--- src/rtl/cpu_run_controller.sv ---
`timescale 1ns/1ps
`default_nettype none
// ============================================================================
// Module   : cpu_run_controller
// Brief    : Loads a program into instruction memory, then sequences the CPU
//            through run / single-step / pause / halt with a cycle watchdog.
// Revision : 1.0
// ============================================================================
module cpu_run_controller #(
    parameter int unsigned MAX_CYCLES = 200
) (
    input  logic       clk,
    input  logic       reset,
    input  logic       host_valid,
    input  logic [3:0] host_data,
    input  logic       host_last,
    output logic       host_ready,
    input  logic       cmd_run,
    input  logic       cmd_step,
    input  logic       cmd_stop,
    input  logic       cmd_load,
    input  logic [2:0] cpu_opcode,
    output logic       imem_we,
    output logic [3:0] imem_addr,
    output logic [3:0] imem_wdata,
    output logic       cpu_reset,
    output logic       cpu_clk_en,
    output logic [2:0] state,
    output logic [4:0] prog_len,
    output logic [7:0] cycle_count,
    output logic       done,
    output logic       timeout
);

    typedef enum logic [2:0] {
        S_IDLE   = 3'd0,
        S_LOAD   = 3'd1,
        S_READY  = 3'd2,
        S_RUN    = 3'd3,
        S_STEP   = 3'd4,
        S_PAUSED = 3'd5,
        S_HALTED = 3'd6
    } state_t;

    localparam logic [2:0] c_hlt_opcode = 3'b111;
    localparam logic [7:0] c_max_cycles = MAX_CYCLES[7:0];
    localparam logic [4:0] c_last_slot  = 5'd15;

    state_t     r_state;
    logic       r_imem_we;
    logic [3:0] r_imem_addr;
    logic [3:0] r_imem_wdata;
    logic [4:0] r_prog_len;
    logic [7:0] r_cycle_count;
    logic       r_done;
    logic       r_timeout;

    logic       w_halt_op;
    logic       w_clk_en;
    logic       w_accept;
    logic       w_watchdog;
    logic [7:0] w_cc_next;

    // HLT is decoded combinationally so the halting instruction never gets an enable.
    assign w_halt_op  = (cpu_opcode == c_hlt_opcode);
    assign w_clk_en   = ((r_state == S_RUN) || (r_state == S_STEP)) && !w_halt_op;
    assign host_ready = (r_state == S_IDLE) || (r_state == S_LOAD);
    assign w_accept   = host_ready && host_valid;
    assign w_cc_next  = (r_cycle_count == 8'hFF) ? 8'hFF : r_cycle_count + 8'd1;
    // ">=" keeps the watchdog armed even if single-steps already pushed the count past the limit.
    assign w_watchdog = (r_state == S_RUN) && w_clk_en && (w_cc_next >= c_max_cycles);

    always_ff @(posedge clk or posedge reset) begin
        if (reset) begin
            r_state       <= S_IDLE;
            r_imem_we     <= 1'b0;
            r_imem_addr   <= 4'd0;
            r_imem_wdata  <= 4'd0;
            r_prog_len    <= 5'd0;
            r_cycle_count <= 8'd0;
            r_done        <= 1'b0;
            r_timeout     <= 1'b0;
        end else begin
            r_imem_we <= 1'b0;
            if (w_clk_en) begin
                r_cycle_count <= w_cc_next;
            end
            case (r_state)
                S_IDLE, S_LOAD: begin
                    if (w_accept) begin
                        r_imem_we    <= 1'b1;
                        r_imem_addr  <= r_prog_len[3:0];
                        r_imem_wdata <= host_data;
                        r_prog_len   <= r_prog_len + 5'd1;
                        r_state      <= (host_last || (r_prog_len == c_last_slot)) ? S_READY : S_LOAD;
                    end
                end
                S_READY, S_PAUSED: begin
                    if (cmd_step) begin
                        r_state <= S_STEP;
                    end else if (cmd_run) begin
                        r_state <= S_RUN;
                        if (r_state == S_READY) begin
                            r_cycle_count <= 8'd0;
                            r_timeout     <= 1'b0;
                        end
                    end else if (cmd_load) begin
                        r_state       <= S_IDLE;
                        r_prog_len    <= 5'd0;
                        r_cycle_count <= 8'd0;
                        r_done        <= 1'b0;
                        r_timeout     <= 1'b0;
                    end
                end
                S_RUN: begin
                    if (cmd_stop) begin
                        r_state <= S_PAUSED;
                    end else if (w_halt_op) begin
                        r_state <= S_HALTED;
                        r_done  <= 1'b1;
                    end else if (w_watchdog) begin
                        r_state   <= S_HALTED;
                        r_done    <= 1'b1;
                        r_timeout <= 1'b1;
                    end
                end
                S_STEP: begin
                    if (w_halt_op) begin
                        r_state <= S_HALTED;
                        r_done  <= 1'b1;
                    end else begin
                        r_state <= S_PAUSED;
                    end
                end
                S_HALTED: begin
                    if (cmd_run) begin
                        r_state <= S_READY;
                        r_done  <= 1'b0;
                    end else if (cmd_load) begin
                        r_state       <= S_IDLE;
                        r_prog_len    <= 5'd0;
                        r_cycle_count <= 8'd0;
                        r_done        <= 1'b0;
                        r_timeout     <= 1'b0;
                    end
                end
                default: begin
                    r_state <= S_IDLE;
                end
            endcase
        end
    end

    assign state       = r_state;
    assign imem_we     = r_imem_we;
    assign imem_addr   = r_imem_addr;
    assign imem_wdata  = r_imem_wdata;
    assign prog_len    = r_prog_len;
    assign cycle_count = r_cycle_count;
    assign done        = r_done;
    assign timeout     = r_timeout;
    assign cpu_clk_en  = w_clk_en;
    assign cpu_reset   = !((r_state == S_RUN) || (r_state == S_STEP) || (r_state == S_PAUSED));

endmodule
`default_nettype wire

--- config.mk ---
export PLATFORM = asap7
export DESIGN_NAME = cpu_run_controller
export DESIGN_NICKNAME = d
export VERILOG_FILES = /design/src/rtl/cpu_run_controller.sv
export SDC_FILE = /design/constraint.sdc
export NUM_CORES = 1
export LEC_CHECK = 0
export CAP_MARGIN = 20
export CORE_MARGIN = 1
export CORE_UTILIZATION = 30
export CORNER = WC
export CTS_CLUSTER_DIAMETER = 40
export DETAILED_ROUTE_END_ITERATION = 10
export DONT_BUFFER_PORTS = 1
export PLACE_DENSITY = 0.44
export SETUP_SLACK_MARGIN = 50.0
export SYNTH_ARGS = -nofsm -noshare
export SYNTH_HDL_FRONTEND = slang
export SYNTH_SLANG_ARGS = --single-unit
--- constraint.sdc ---
# times in ps, capacitances in fF
create_clock -name clk -period 1310 [get_ports clk]
set_clock_uncertainty 5 [all_clocks]
set_input_delay 65.5 -clock clk [delete_from_list [all_inputs] [get_ports clk]]
set_output_delay 65.5 -clock clk [all_outputs]
set_load 3 [all_outputs]
# Word level (Yosys, flattened, before mapping)
# Cells that the tools add are included.
[word_totals] regBits=27 latchBits=0 ramBits=0 rom_bits=0 in_bits=15 out_inout_bits=30 elab_cells=95 memories=0
[classes] n_addsub=2 multipliers=0 div_mod_pow=0 magnitude_cmp=1 n_eq_ne=20 n_shift=0 muxes=43 n_bitwise=0 n_reduce_logical=21
[op_table] op="$mux 8" n=7
[op_table] op="$mux 3" n=8
[op_table] op="$mux 5" n=4
[op_table] op="$mux 1" n=17
[op_table] op="$ne 2x2->1 const B" n=8
[op_table] op="$pmux 8 s2" n=1
[op_table] op="$pmux 3 s5" n=1
[op_table] op="$pmux 5 s3" n=1
[op_table] op="$eq 3x3->1 const B" n=4
[op_table] op="$add 8x1->8 const B" n=1
[op_table] op="$eq 8x8->1 const B" n=1
[op_table] op="$ge 8x8->1 const B" n=1
[op_table] op="$reduce_and 7->1" n=1
[op_table] op="$eq 3x2->1 const B" n=2
[op_table] op="$ne 3x3->1 const B" n=2
[op_table] op="$reduce_and 6->1" n=1
[op_table] op="$reduce_bool 3->1" n=2
[op_table] op="$add 5x1->5 const B" n=1
[op_table] op="$eq 5x4->1 const B" n=1
[op_table] op="$logic_and 1x1->1" n=4
[op_table] op="$logic_or 1x1->1" n=4
[op_table] op="$mux 2" n=2
[op_table] op="$ne 4x4->1 const B" n=1
[op_table] op="$pmux 1 s4" n=1
[op_table] op="8 further kinds" n=11

# Longest topological paths before layout
# Gate-level depths: netlist of the first run.
[depth] depth_word=9 mapped_depth=8 depth_no_buf=6

# Worst setup path after synthesis of the first run
# Ideal clock, no wire load.
[synth_timing] path_kind="register to register" startpoint="reg r_cycle_count[1], in the netlist cycle_count[1]" endpoint="reg r_cycle_count[0], in the netlist cycle_count[0]" setup_time_ps=32.5 arrival_time_ps=405.7 required_time_ps=1272.5 path_slack_ps=866.8 path_stages_with_launch=7 path_buffers=1 period_less_slack_ps=443.2 cell_sequence="DFFASRHQNx1 OR3x2 OR4x1 OA211x2 NAND2x1 OA211x2 BUFx6f"
[synth_via] elab_chain_len=7 word_cells_on_any_way=9 classes_between="1 x eq/ne; 8 x mux"
[synth_lines] element="from (decl)" line="54" rtl="logic [7:0] r_cycle_count;"
[synth_lines] element="from (signal assigned)" line="86" rtl="r_cycle_count <= w_cc_next;"
[synth_lines] element="$eq 8x8->1 *" line="69" rtl="assign w_cc_next = (r_cycle_count == 8'hFF) ? 8'hFF : r_cycle_count + 8'd1;"
[synth_lines] element="$mux 8 *" line="69"
[synth_lines] element="$mux 8 *" line="85" rtl="if (w_clk_en) begin"
[synth_lines] element="$mux 8, on equally long branches" line="107, 139, 103"
[synth_lines] element="$mux 8" line="101" rtl="end else if (cmd_run) begin"
[synth_lines] element="$mux 8" line="99" rtl="if (cmd_step) begin"
[synth_lines] element="$pmux 8 s2 *" line="88" rtl="case (r_state)"
# Every way passes the cells marked *; elsewhere a longest branch is shown, timed or not.
# A chain may end at the register's enable or synchronous reset.

# Final worst setup path of the first run
[layout_timing] startpoint="reg r_state[2], in the netlist state[2]" endpoint="out cpu_clk_en"
[layout_via] elab_chain_len=3 word_cells_on_any_way=4 classes_between="2 x eq/ne; 2 x reduce/logical"
[layout_lines] element="from (decl)" line="49" rtl="state_t r_state;"
[layout_lines] element="from (signal assigned)" line="95" rtl="r_state <= (host_last || (r_prog_len == c_last_slot)) ? S_READY : S_LOAD;"
[layout_lines] element="$eq 3x2->1 / $eq 3x3->1 (equally long branches)" line="66" rtl="assign w_clk_en = ((r_state == S_RUN) || (r_state == S_STEP)) && !w_halt_op;"
[layout_lines] element="$logic_or 1x1->1 *" line="66"
[layout_lines] element="$logic_and 1x1->1 *" line="66"
[layout_lines] element="to (decl)" line="27" rtl="output logic cpu_clk_en,"
# Marks and branches as above.

==> impl_results.md, run 1 <==
* Number of failing hold endpoints at the final stage at 0
* Clock input transition at the sequential cells of the worst setup and hold paths at 74 ps
* Global placement routability congestion at around 0.49
* Cell with the largest stage delay on the worst path: DFFASRHQNx1_ASAP7_75t_R
* Core Box Area at between 90 and 100 um^2
* Maximum fanout along the worst path at 14
* Part of the total power dissipated in combinational logic at between 50% and 60%
* Buffer levels on the longest clock path at 2
* Clock sink count at 27
* Filler cells at 489
* Initial cell density of the core at 30.6%
* Worst min-delay path class: input pin to flip-flop
* Clk Tree Root Cell: BUFx2_ASAP7_75t_R
* First-pass GRT wire length at 994 um
* Data arrival, critical path at 516 ps
* Number of standard-cell rows in the floorplan at 36
* Sequential Power Share at about a third
* Maximum frequency from static timing analysis at around 1700 MHz
* RSZ-0062 raised after global routing: no
* Sequential share of the synthesized area at 35.2%
* Fin crit share at 44.7%
* Global router's overall resource usage at approximately 5.5%
* H-Tree Depth at 1
* Net Switching at 61.4 uW
* Worst slew margin relative to its limit at approximately two fifths
* Setup Viol. Count Final at 0
* Synth Instances at ~220
* DR vias at 2,013
* Critical Path Start Type: flip-flop
* Post CTS Setup Buffer Count at 0
* Int Power at roughly 65 uW
* Pre-CTS worst setup slack at 784 ps
* Min Tclk post-route at 586 ps
* Top-area cell type share of the netlist area at a little over a third
* Synth Register Bits at 27
* WS Path Type: flip-flop to output pin
* Worst-Skew Late Latency at around 80 ps
* Sw Ratio at 48.5%
* IR drop worst, VDD at 863 uV
* Most area-consuming cells after synthesis: DFFASRHQNx1_ASAP7_75t_R, OA21x2_ASAP7_75t_R, INVx1_ASAP7_75t_R
* Number of input and output port buffers inserted at 0
* Remaining DRCs at 0
* Post-layout worst setup margin at 724 ps
* TritonCTS buffer count at 3
* Yosys synthesis warning count at 1
* Result of the run: finished, final reports clean
* Series of cell instances along the critical path: BUFx2 -> INVx5 -> AND3x4 -> OAI21x1 -> INVx4
* Post-DP HPWL at 466 um
* DR WL/cell at a little under 2 um
* Worst-Margin Slew at 194 ps
* CTS tree: built
* Synthesized cell area at 29.1 um^2
* Pin count of the biggest net entering global routing at 28
* Critical path's largest stage delay at 140 ps
* Final net count at 258
* Via count normalized by instance count at roughly 6.4
* Number of diodes added for antenna fixing at 0
* Number of global-route vias before repair at 1,905
* Worst Path Required at 1240 ps
* Area leader, netlist: DFFASRHQNx1_ASAP7_75t_R
* Full die area at between 100 and 150 um^2
* Congestion Overflow GR at 0
* Power density relative to cell area at around 4000 mW/mm^2
* Syn Area/Cell at 0.134 um^2
* Aggregate routed wire length at 613 um
* Antenna-violating nets left at 0
* Post-route setup TNS at 0 ps
* Number of ports placed on the die boundary at 45
* Number of distinct standard cells referenced by the synthesized netlist at 40
* Clk network pwr share at 6.6%
* Number of max-cap violations at 0
* Crit end category: output pin
* P_leak at 0.281 uW
* X dimension of the die at 11.8 um
* Share of final-layout standard cells stronger than drive strength 1 at slightly below 30%
* Number of iterations in the first detailed-routing pass at 4
* Die height at 11.8 um
* Area growth from synthesis to final layout at 8.82%
* Iteration-0 DRC Markers at 83
* Final slew viol count at 0
==> registers in the layout (all words and copies together) (netlist names) <==
name and count:
cycle_count 8, done 1, imem_addr 4, imem_wdata 4
imem_we 1, prog_len 5, state 3, timeout 1
==> final cells by class <==
class | instances | area [um^2] | share of cell area, %
Timing Repair Buffer | 9 | 0.656 | 2.07
Clock inverter | 1 | 0.0875 | 0.276
Inverter | 37 | 1.91 | 6.03
Tap cell | 72 | 2.10 | 6.63
Clock buffer | 3 | 0.219 | 0.691
Multi-Input combinational cell | 138 | 15.3 | 48.3
Tie cell | 27 | 1.18 | 3.73
Sequential cell | 27 | 10.2 | 32.3
==> power by group through the flow <==
| stage | clock (uW) | combinational, uW | sequential [uW] |
|---|---|---|---|
| global placement | 0 | 76.0 | 44.3 |
| CTS | 8.93 | 76.2 | 43.4 |
| detailed placement | 0 | 75.6 | 44.0 |
| global route | 9.40 | 79.6 | 44.4 |
| floorplan | 0 | 79.1 | 39.7 |
| finish | 8.37 | 75.1 | 43.2 |
==> cells in the final DEF (no fill, tap or decap), types with 2 or more instances in the layout <==
cell and n:
AO32x1_ASAP7_75t_R 3, BUFx2_ASAP7_75t_R 12, OR5x1_ASAP7_75t_R 2, OAI21x1_ASAP7_75t_R 7
INVx4_ASAP7_75t_R 3, AND3x1_ASAP7_75t_R 14, AND3x4_ASAP7_75t_R 2, OA31x2_ASAP7_75t_R 3
INVx2_ASAP7_75t_R 3, AO21x1_ASAP7_75t_R 11, NAND2x1_ASAP7_75t_R 12, AOI211x1_ASAP7_75t_R 5
OR4x1_ASAP7_75t_R 8, AND4x1_ASAP7_75t_R 3, AND2x2_ASAP7_75t_R 8, OA21x2_ASAP7_75t_R 15
OR3x1_ASAP7_75t_R 5, OA211x2_ASAP7_75t_R 7, OR2x2_ASAP7_75t_R 8, NOR2x1_ASAP7_75t_R 5
DFFASRHQNx1_ASAP7_75t_R 27, AOI21x1_ASAP7_75t_R 6, NAND3x1_ASAP7_75t_R 2, TIEHIx1_ASAP7_75t_R 27
NOR3x1_ASAP7_75t_R 2, INVx1_ASAP7_75t_R 30, OR2x4_ASAP7_75t_R 2
==> worst max-delay path: cells and delay by family (launching register included) <==
family | cells | cell delay [ps]
and+or+nand+nor | 1 | 57
AOI/OAI and AO/OA | 1 | 67
buffers and inverters | 3 | 165
DFF | 1 | 140
==> final timing paths <==
check	start	to	slack, ps	cells after the start
max in group asynchronous	reset	timeout	1241	2
hold / removal	cmd_step	state[2]	6	3
setup / recovery	state[2]	cpu_clk_en	724	5
setup reg to reg	state[2]	cycle_count[3]	777	7
hold reg to reg	imem_addr[0]	imem_addr[0]	81	1
min in group asynchronous	reset	imem_wdata[0]	11	2
==> synth_stat cells, drive strengths merged <==
master and n:
OA221 1, OA31 3, OAI22 1, NAND3 2, OAI21 7, AOI221 1, AND2 8, OA22 1
OA211 7, NOR3 2, BUF 14, OR3 6, AO32 3, INV 37, AO222 1, AND3 16
TIEHI 1, AO31 1, OR2 10, AOI211 5, NOR2 6, OR5 2, OR4 8, AND4 3
OA21 15, DFFASRHQN 27, AOI21 6, NAND2 12, AO21 11
==> what timing repair did <==
item | CTS | global route
resized for setup | 0 | 0
setup endpoints to repair | 0 | 0
hold endpoints to repair | 33 | 0
hold buffers | 7 | 0
==> per-layer routing <==
layer | GRT usage, % | vias to the layer above | routed length (um)
M7 | 0 | - | 0
M6 | 0 | 0 | 0
M5 | 1.54 | 0 | 29
M4 | 2.44 | 22 | 59
M3 | 10.8 | 104 | 282
M2 | 12.3 | 1118 | 241
M1 | - | 769 | -
==> through the flow <==
step                hold WS [ps]  power (uW)  cells  area (um^2)  utilization (%)
global placement            84.3         120    303         30.9             32.5
detailed placement          84.3         120    303         30.9             32.5
floorplan                   75.7         119    243         30.2                -
CTS                         1.98         129    314         31.7             33.3
finish                      5.76         127    314         31.7             33.3
global route                2.97         133    314         31.7             33.3
==> kinds of logic (layout without fill, tap and decap cells) <==
family,count (synthesis),count (layout),synth area share (%)
other,1,27,0.150
DFF,27,27,35.2
AOI/OAI and AO/OA,63,63,27.0
buffers and inverters,51,50,12.2
and+or+nand+nor,75,75,25.6
(Power assumes the default switching activity.)
==> run 2: changes to the inputs <==
--- a/config.mk
+++ b/config.mk
@@ -5,6 +5,7 @@
 export SDC_FILE = /design/constraint.sdc
 export NUM_CORES = 1
 export LEC_CHECK = 0
+export ABC_AREA = 1
 export CAP_MARGIN = 20
 export CORE_MARGIN = 1
 export CORE_UTILIZATION = 30
==> constraint.sdc (replaced) <==
# times in ps, capacitances in fF
create_clock -name clk -period 550 [get_ports clk]
set_clock_uncertainty 5 [all_clocks]
set_input_delay 27.5 -clock clk [delete_from_list [all_inputs] [get_ports clk]]
set_output_delay 27.5 -clock clk [all_outputs]
set_load 3 [all_outputs]
==> impl_results.md, run 2 <==
* Fraction of synthesis flops using an asynchronous set or reset pin at 100% (unchanged)
* Synth Register Bits at 27 (unchanged)
* Number of buffer and inverter stages on the critical path at 2 (-1)
* Post-DP HPWL at 471 um (+1.1%)
* Number of iterations in the first detailed-routing pass at 4 (unchanged)
* Series of cell instances along the critical path: INVx4 -> AND3x4 -> NAND2x1 -> NAND2x2 -> INVx2 -> OR3x1 -> AND3x1
* Share of final-layout standard cells stronger than drive strength 1 at 32.3% (+3.0 points)
* Via count normalized by instance count at 5.68 (-11%)
* Yosys synthesis warning count at 1 (unchanged)
* Critical path's largest stage delay at 159 ps (+18 ps)
* P_leak at 0.326 uW (+16%)
* Aggregate routed wire length at 611 um (-0.33%)
* Worst-Skew Late Latency at 83 ps (+3 ps)
* Min Tclk post-route at 477 ps
* Pin count of the biggest net entering global routing at 28 (unchanged)
* Worst Path Required at 604 ps (-635 ps)
* DR vias at 2,079 (+3.3%)
* Post-route core utilization at 36.7% (+3.4 points)
* Sequential share of the synthesized area at 34.4% (-0.76 points)
* Synth Instances at 233 (+7.4%)
* Number of ports placed on the die boundary at 45 (unchanged)
* Most used standard cell by instance count after synthesis: INVx1_ASAP7_75t_R
* Post-route setup TNS at 0 ps (unchanged)
* Data arrival, critical path at 531 ps (+16 ps)
* Buffer levels on the longest clock path at 2 (unchanged)
* Cell area after layout at 35.3 um^2 (+11%)
* Synth Flop Type: DFFASRHQNx1_ASAP7_75t_R
* Iteration-0 DRC Markers at 31 (-63%)
* Worst min-delay path class: input pin to flip-flop
* Final slew viol count at 0 (unchanged)
* Top-area cell type share of the netlist area at 34.4% (-0.76 points)
* Area of combinational cells with multiple inputs at 16.0 um^2 (+4.7%)
* Filler cells at 509 (+4.1%)
* Power density relative to cell area at 9010 mW/mm^2 (+130%)
* Number of input and output port buffers inserted at 0 (unchanged)
* Number of distinct standard cells referenced by the synthesized netlist at 33 (-18%)
* Syn Area/Cell at 0.128 um^2 (-4.8%)
* Clock input transition at the sequential cells of the worst setup and hold paths at 86 ps (+12 ps)
* Number of diodes added for antenna fixing at 0 (unchanged)
* CTS tree: built
* Global placement routability congestion at 0.503 (+2.6%)
* TritonCTS buffer count at 3 (unchanged)
* Worst-Margin Slew at 191 ps (-2.47 ps)
* Area leader, netlist: DFFASRHQNx1_ASAP7_75t_R
* Placed Area at 32.1 um^2 (+4.1%)
* Result of the run: finished, final reports clean
* Crit end category: flip-flop
* Congestion Overflow GR at 0 (unchanged)
* Final net count at 310 (+20%)
* Maximum fanout along the worst path at 8 (-6)
* Number of standard-cell rows in the floorplan at 36 (unchanged)
* First-pass GRT wire length at 982 um (-1.2%)
* Setup Viol. Count Final at 0 (unchanged)
* Initial cell density of the core at 31.0% (+0.33 points)
* Ranking of synthesized cells by instance count: INVx1_ASAP7_75t_R, DFFASRHQNx1_ASAP7_75t_R, NOR2x1_ASAP7_75t_R, NAND2x1_ASAP7_75t_R, AO21x1_ASAP7_75t_R
* Fin crit share at 86.7%
* Max FFs per register at 8 (unchanged)
* Number of gates resized after CTS at 0 (unchanged)
* Overall power of the completed layout at 318 uW (+150%)
* Area growth from synthesis to final layout at 18.7%
* H-Tree Depth at 1 (unchanged)
* X dimension of the die at 12.0 um (+0.91%)
* Synthesized cell area at 29.7 um^2 (+2.2%)
* Full die area at 143 um^2 (+1.8%)
* IR drop worst, VDD at 1950 uV (+130%)
* Register Area at 10.2 um^2 (unchanged)
* Maximum frequency from static timing analysis at roughly 2100 MHz
* RSZ-0062 raised after global routing: no
* Clock sink count at 27 (unchanged)
* DR WL/cell at 1.67 um (-14%)
* WS Path Type: flip-flop to flip-flop
* Clk Tree Root Cell: BUFx2_ASAP7_75t_R
* Global router's overall resource usage at 5.45% (-0.078 points)
* Antenna-violating nets left at 0 (unchanged)
* Core Box Area at 96.1 um^2 (+1.1%)
* Critical Path Start Type: flip-flop
* Number of failing hold endpoints at the final stage at 0 (unchanged)
* Die height at 12.0 um (+0.91%)
* Commonest cells after routing, fill and taps aside: INVx1_ASAP7_75t_R, BUFx2_ASAP7_75t_R, DFFASRHQNx1_ASAP7_75t_R, TIEHIx1_ASAP7_75t_R, NOR2x1_ASAP7_75t_R
* Cell with the largest stage delay on the worst path: DFFASRHQNx1_ASAP7_75t_R
* Most common cell after layout, fill and taps aside: INVx1_ASAP7_75t_R
* Cell family with the largest share of critical-path delay: simple AND/OR/NAND/NOR gates
* Number of max-cap violations at 0 (unchanged)
* Worst slew margin relative to its limit at 40.3% (+0.77 points)
* Most area-consuming cells after synthesis: DFFASRHQNx1_ASAP7_75t_R, NOR2x1_ASAP7_75t_R, INVx1_ASAP7_75t_R
* Remaining DRCs at 0 (unchanged)
* Number of global-route vias before repair at 2,052 (+7.7%)
run 2: cell count changes after synthesis, sizes merged, moves of 5 or more:
| cell | before | now |
|---|---|---|
| AND3 | 16 | 10 |
| AO21 | 11 | 17 |
| AOI211 | 5 | 0 |
| BUF | 14 | 8 |
| INV | 37 | 50 |
| NAND2 | 12 | 25 |
| NOR2 | 6 | 33 |
| OA21 | 15 | 9 |
| OAI21 | 7 | 12 |
| OR2 | 10 | 0 |
| OR4 | 8 | 0 |
run 2: tightest hold or removal path, cell delays in order:
cell	delay, ps
INVx1_ASAP7_75t_R	18
OA21x2_ASAP7_75t_R	45
NOR2x2_ASAP7_75t_R	20
NOR2x1_ASAP7_75t_R	18
run 2: report_power, final:
| part | switching (uW) | total, uW | internal [uW] |
|---|---|---|---|
| clock | 16.6 | 22.3 | 5.72 |
| sequential | 19.8 | 91.5 | 71.6 |
| combinational | 121 | 204 | 82.6 |
run 2: final timing paths:
path                           from        endpoint  slack (ps)  cells past startpoint
hold reg to reg             timeout         timeout          76                      1
setup / recovery           state[2]  cycle_count[6]          73                      7
max in group asynchronous     reset            done         469                      4
min in group asynchronous     reset   imem_wdata[2]          20                      4
setup reg to reg           state[2]  cycle_count[6]          73                      7
hold / removal              cmd_run  cycle_count[7]           1                      4
run 2: layout make-up:
cell class	count	area share [%]
Tie cell	27	3.35
Sequential cell	27	29.0
Clock inverter	1	0.330
Inverter	50	6.98
Tap cell	72	5.95
Clock buffer	3	0.620
Timing Repair Buffer	39	8.47
Multi-Input combinational cell	147	45.3
run 2: cells by family after synthesis:
group / Yosys count / synth area share (%)
and+or+nand+nor: 89 / 32.1
buffers and inverters: 58 / 11.7
AOI/OAI and AO/OA: 56 / 20.6
DFF: 27 / 34.4
xor gates and xnor gates: 2 / 1.08
other: 1 / 0.147
run 2: timing repair:
action | CTS | global route
setup buffers | 2 | 1
hold endpoints to repair | 45 | 3
hold buffers | 31 | 3
setup endpoints to repair | 1 | 4
run 2: metal layers:
| metal | routed length (um) | GRT usage [%] | vias to the layer above |
|---|---|---|---|
| M2 | 239 | 12.4 | 1129 |
| M4 | 55 | 1.87 | 23 |
| M7 | 0 | 0 | - |
| M3 | 295 | 10.9 | 103 |
| M6 | 0 | 0 | 0 |
| M5 | 20 | 1.37 | 0 |
| M1 | - | - | 824 |
run 2: metrics by stage:
stage | setup slack, ps | hold slack (ps) | cells
after floorplan | 126 | 33.1 | 259
after global placement | 62.7 | 33.2 | 325
after detailed placement | 57.3 | 33.5 | 325
after CTS | 62.1 | 0.00940 | 362
after global routing | 50.9 | 1.42 | 366
final | 73.4 | 1.11 | 366
==> run 3: changes to the inputs <==
--- a/config.mk
+++ b/config.mk
@@ -10,6 +10,7 @@
 export CORE_MARGIN = 1
 export CORE_UTILIZATION = 30
 export CORNER = WC
+export CTS_BUF_LIST = BUFx4_ASAP7_75t_R BUFx8_ASAP7_75t_R BUFx16f_ASAP7_75t_R
 export CTS_CLUSTER_DIAMETER = 40
 export DETAILED_ROUTE_END_ITERATION = 10
 export DONT_BUFFER_PORTS = 1
==> constraint.sdc (replaced) <==
# times in ps, capacitances in fF
create_clock -name clk -period 530 [get_ports clk]
set_clock_uncertainty 5 [all_clocks]
set_input_delay 26.5 -clock clk [delete_from_list [all_inputs] [get_ports clk]]
set_output_delay 26.5 -clock clk [all_outputs]
set_load 3 [all_outputs]
==> impl_results.md, run 3 (synthesis results as in run 2) <==
* Result of the run: finished, final reports clean
* Most common cell after layout, fill and taps aside: INVx1_ASAP7_75t_R
* Final net count at 306 (-1.3%)
* Worst-Margin Slew at 190 ps (-0.794 ps)
* Worst min-delay path class: input pin to flip-flop
* M3 routed WL at 289 um (-2.0%)
* Number of global-route vias before repair at 2,005 (-2.3%)
* Crit end category: flip-flop
* Area growth from synthesis to final layout at 18.2%
* Area of combinational cells with multiple inputs at 16.1 um^2 (+0.82%)
* Post-layout worst setup margin at 62.9 ps (-10.5 ps)
* Worst Path Required at 585 ps (-20 ps)
* Number of standard-cell rows in the floorplan at 36 (unchanged)
* Worst slew margin relative to its limit at 40.5% (+0.25 points)
* Buffer levels on the longest clock path at 2 (unchanged)
* Via count normalized by instance count at 5.57 (-1.9%)
* Series of cell instances along the critical path: BUFx3 -> AND3x4 -> NAND2x1 -> NAND2x1 -> OR3x1 -> NOR2x1 -> NAND2x1 -> NAND2x1
* Remaining DRCs at 0 (unchanged)
* Worst-Skew Late Latency at 81 ps (-2 ps)
* Number of max-cap violations at 0 (unchanged)
* Fin crit share at 88.1% (+1.5 points)
* Congestion Overflow GR at 0 (unchanged)
* Clock input transition at the sequential cells of the worst setup and hold paths at 48 ps (-38 ps)
* Number of iterations in the first detailed-routing pass at 2 (-2)
* Core Box Area at 96.1 um^2 (unchanged)
* Number of buffer and inverter stages on the critical path at 1 (-1)
* TritonCTS buffer count at 3 (unchanged)
* Count of cell instances traversed by the critical path at 8 (+1)
* Worst reg2reg path depth at 8 (+1)
* H-Tree Depth at 1 (unchanged)
* Clk Tree Root Cell: BUFx4_ASAP7_75t_R
* Maximum fanout along the worst path at 4 (-4)
* Cell count of the worst hold path at 4 (unchanged)
* Max FFs per register at 8 (unchanged)
* Global placement routability congestion at 0.536 (+6.5%)
* Die height at 12.0 um (unchanged)
* Global router's overall resource usage at 5.38% (-0.069 points)
* RSZ-0062 raised after global routing: no
* Cell with the largest stage delay on the worst path: DFFASRHQNx1_ASAP7_75t_R
* CTS tree: built
* Post-route core utilization at 36.6% (-0.14 points)
* Min Tclk post-route at 467 ps (-9.50 ps)
* Top metal layer carrying routed signals: M5
* DR WL/cell at 1.65 um (-0.88%)
* Post-route setup TNS at 0 ps (unchanged)
* Share of final-layout standard cells stronger than drive strength 1 at 31.7% (-0.59 points)
* Post-DP HPWL at 466 um (-1.1%)
* Pre-CTS worst setup slack at 51.9 ps (-5.38 ps)
* Worst Hold Slack at 2.31 ps (+1.20 ps)
* IR drop worst, VDD at 2510 uV (+29%)
* Antenna-violating nets left at 0 (unchanged)
* Number of failing hold endpoints at the final stage at 0 (unchanged)
* Commonest cells after routing, fill and taps aside: INVx1_ASAP7_75t_R, BUFx2_ASAP7_75t_R, DFFASRHQNx1_ASAP7_75t_R, TIEHIx1_ASAP7_75t_R, NOR2x1_ASAP7_75t_R
* Setup Viol. Count Final at 0 (unchanged)
* Initial cell density of the core at 31.0% (unchanged)
* DR vias at 2,018 (-2.9%)
* M4 wire length at 47 um (-15%)
* Data arrival, critical path at 522 ps (-9 ps)
* Aggregate routed wire length at 599 um (-2.0%)
* Iteration-0 DRC Markers at 63 (+100%)
* Pin count of the biggest net entering global routing at 28 (unchanged)
* Overall power of the completed layout at 334 uW (+4.9%)
* Critical Path Start Type: flip-flop
* WS Path Type: flip-flop to flip-flop
* Number of ports placed on the die boundary at 45 (unchanged)
* Final slew viol count at 0 (unchanged)
* P_leak at 0.326 uW (about the same)
* Filler cells at 510 (+0.20%)
* Critical path's largest stage delay at 150 ps (-9 ps)
* Cell family with the largest share of critical-path delay: simple AND/OR/NAND/NOR gates
* Clock sink count at 27 (unchanged)
* X dimension of the die at 12.0 um (unchanged)
* Most common cell type on the critical path: NAND2x1_ASAP7_75t_R
* Full die area at 143 um^2 (unchanged)
* Maximum frequency from static timing analysis at 2140 MHz (+2.0%)
* Number of diodes added for antenna fixing at 0 (unchanged)
* Register Area at 10.2 um^2 (unchanged)
* First-pass GRT wire length at 956 um (-2.6%)
* Power density relative to cell area at 9490 mW/mm^2 (+5.3%)
* Number of input and output port buffers inserted at 0 (unchanged)
* M2 routed wirelength after detailed routing at 236 um (-1.3%)
-- run 3: layout make-up --
cell class / instances / share of cell area, %
multi-input cells: 147 / 45.9
flip-flops and latches: 27 / 29.1
repair buffers: 35 / 7.50
inverters: 50 / 7.01
well taps: 72 / 5.97
tie cells: 27 / 3.36
clock buffers: 3 / 0.871
clock inverters: 1 / 0.332
-- run 3: path summary, 6_finish.rpt --
kind,startpoint,endpoint,slack [ps]
worst max-delay path,state[0],done,63
worst min-delay path,cmd_run,timeout,2
worst max register to register,state[0],done,63
worst min register to register,prog_len[4],prog_len[4],77
max in group asynchronous,reset,prog_len[4],472
min in group asynchronous,reset,imem_wdata[1],3
-- run 3: per-stage QoR --
step                      cells  instance area (um^2)
after CTS                   357                  34.7
after global placement      328                  32.3
after floorplan             259                  30.9
final                       362                  35.2
after detailed placement    328                  32.3
after global routing        362                  35.2
-- run 3: worst reg2reg max path, delay by kind of cell (launching register included) --
| kind | cells | stage delay [ps] |
|---|---|---|
| buf+inv | 1 | 58 |
| flops | 1 | 150 |
| simple gates | 7 | 233 |
-- run 3: layer usage --
| layer | global-route usage, % | vias to the layer above |
|---|---|---|
| M7 | 0 | - |
| M6 | 0 | 0 |
| M5 | 1.55 | 0 |
| M4 | 1.84 | 23 |
| M3 | 10.8 | 88 |
| M2 | 12.0 | 1092 |
| M1 | - | 815 |
-- run 3: where the power goes --
part	total, uW	switching (uW)	internal, uW
Clock	25.8	16.5	9.28
Combinational	212	126	86.1
Sequential	95.5	21.3	74.2
Total	334	164	170
-- run 3: repair_timing --
action                                  in CTS  in global routing
pin swaps                                    0                  3
gates resized for setup                      0                  2
hold buffers                                24                  0
hold endpoints to repair                    40                  0
endpoints found under the setup margin       1                  3
setup buffers                                1                  5
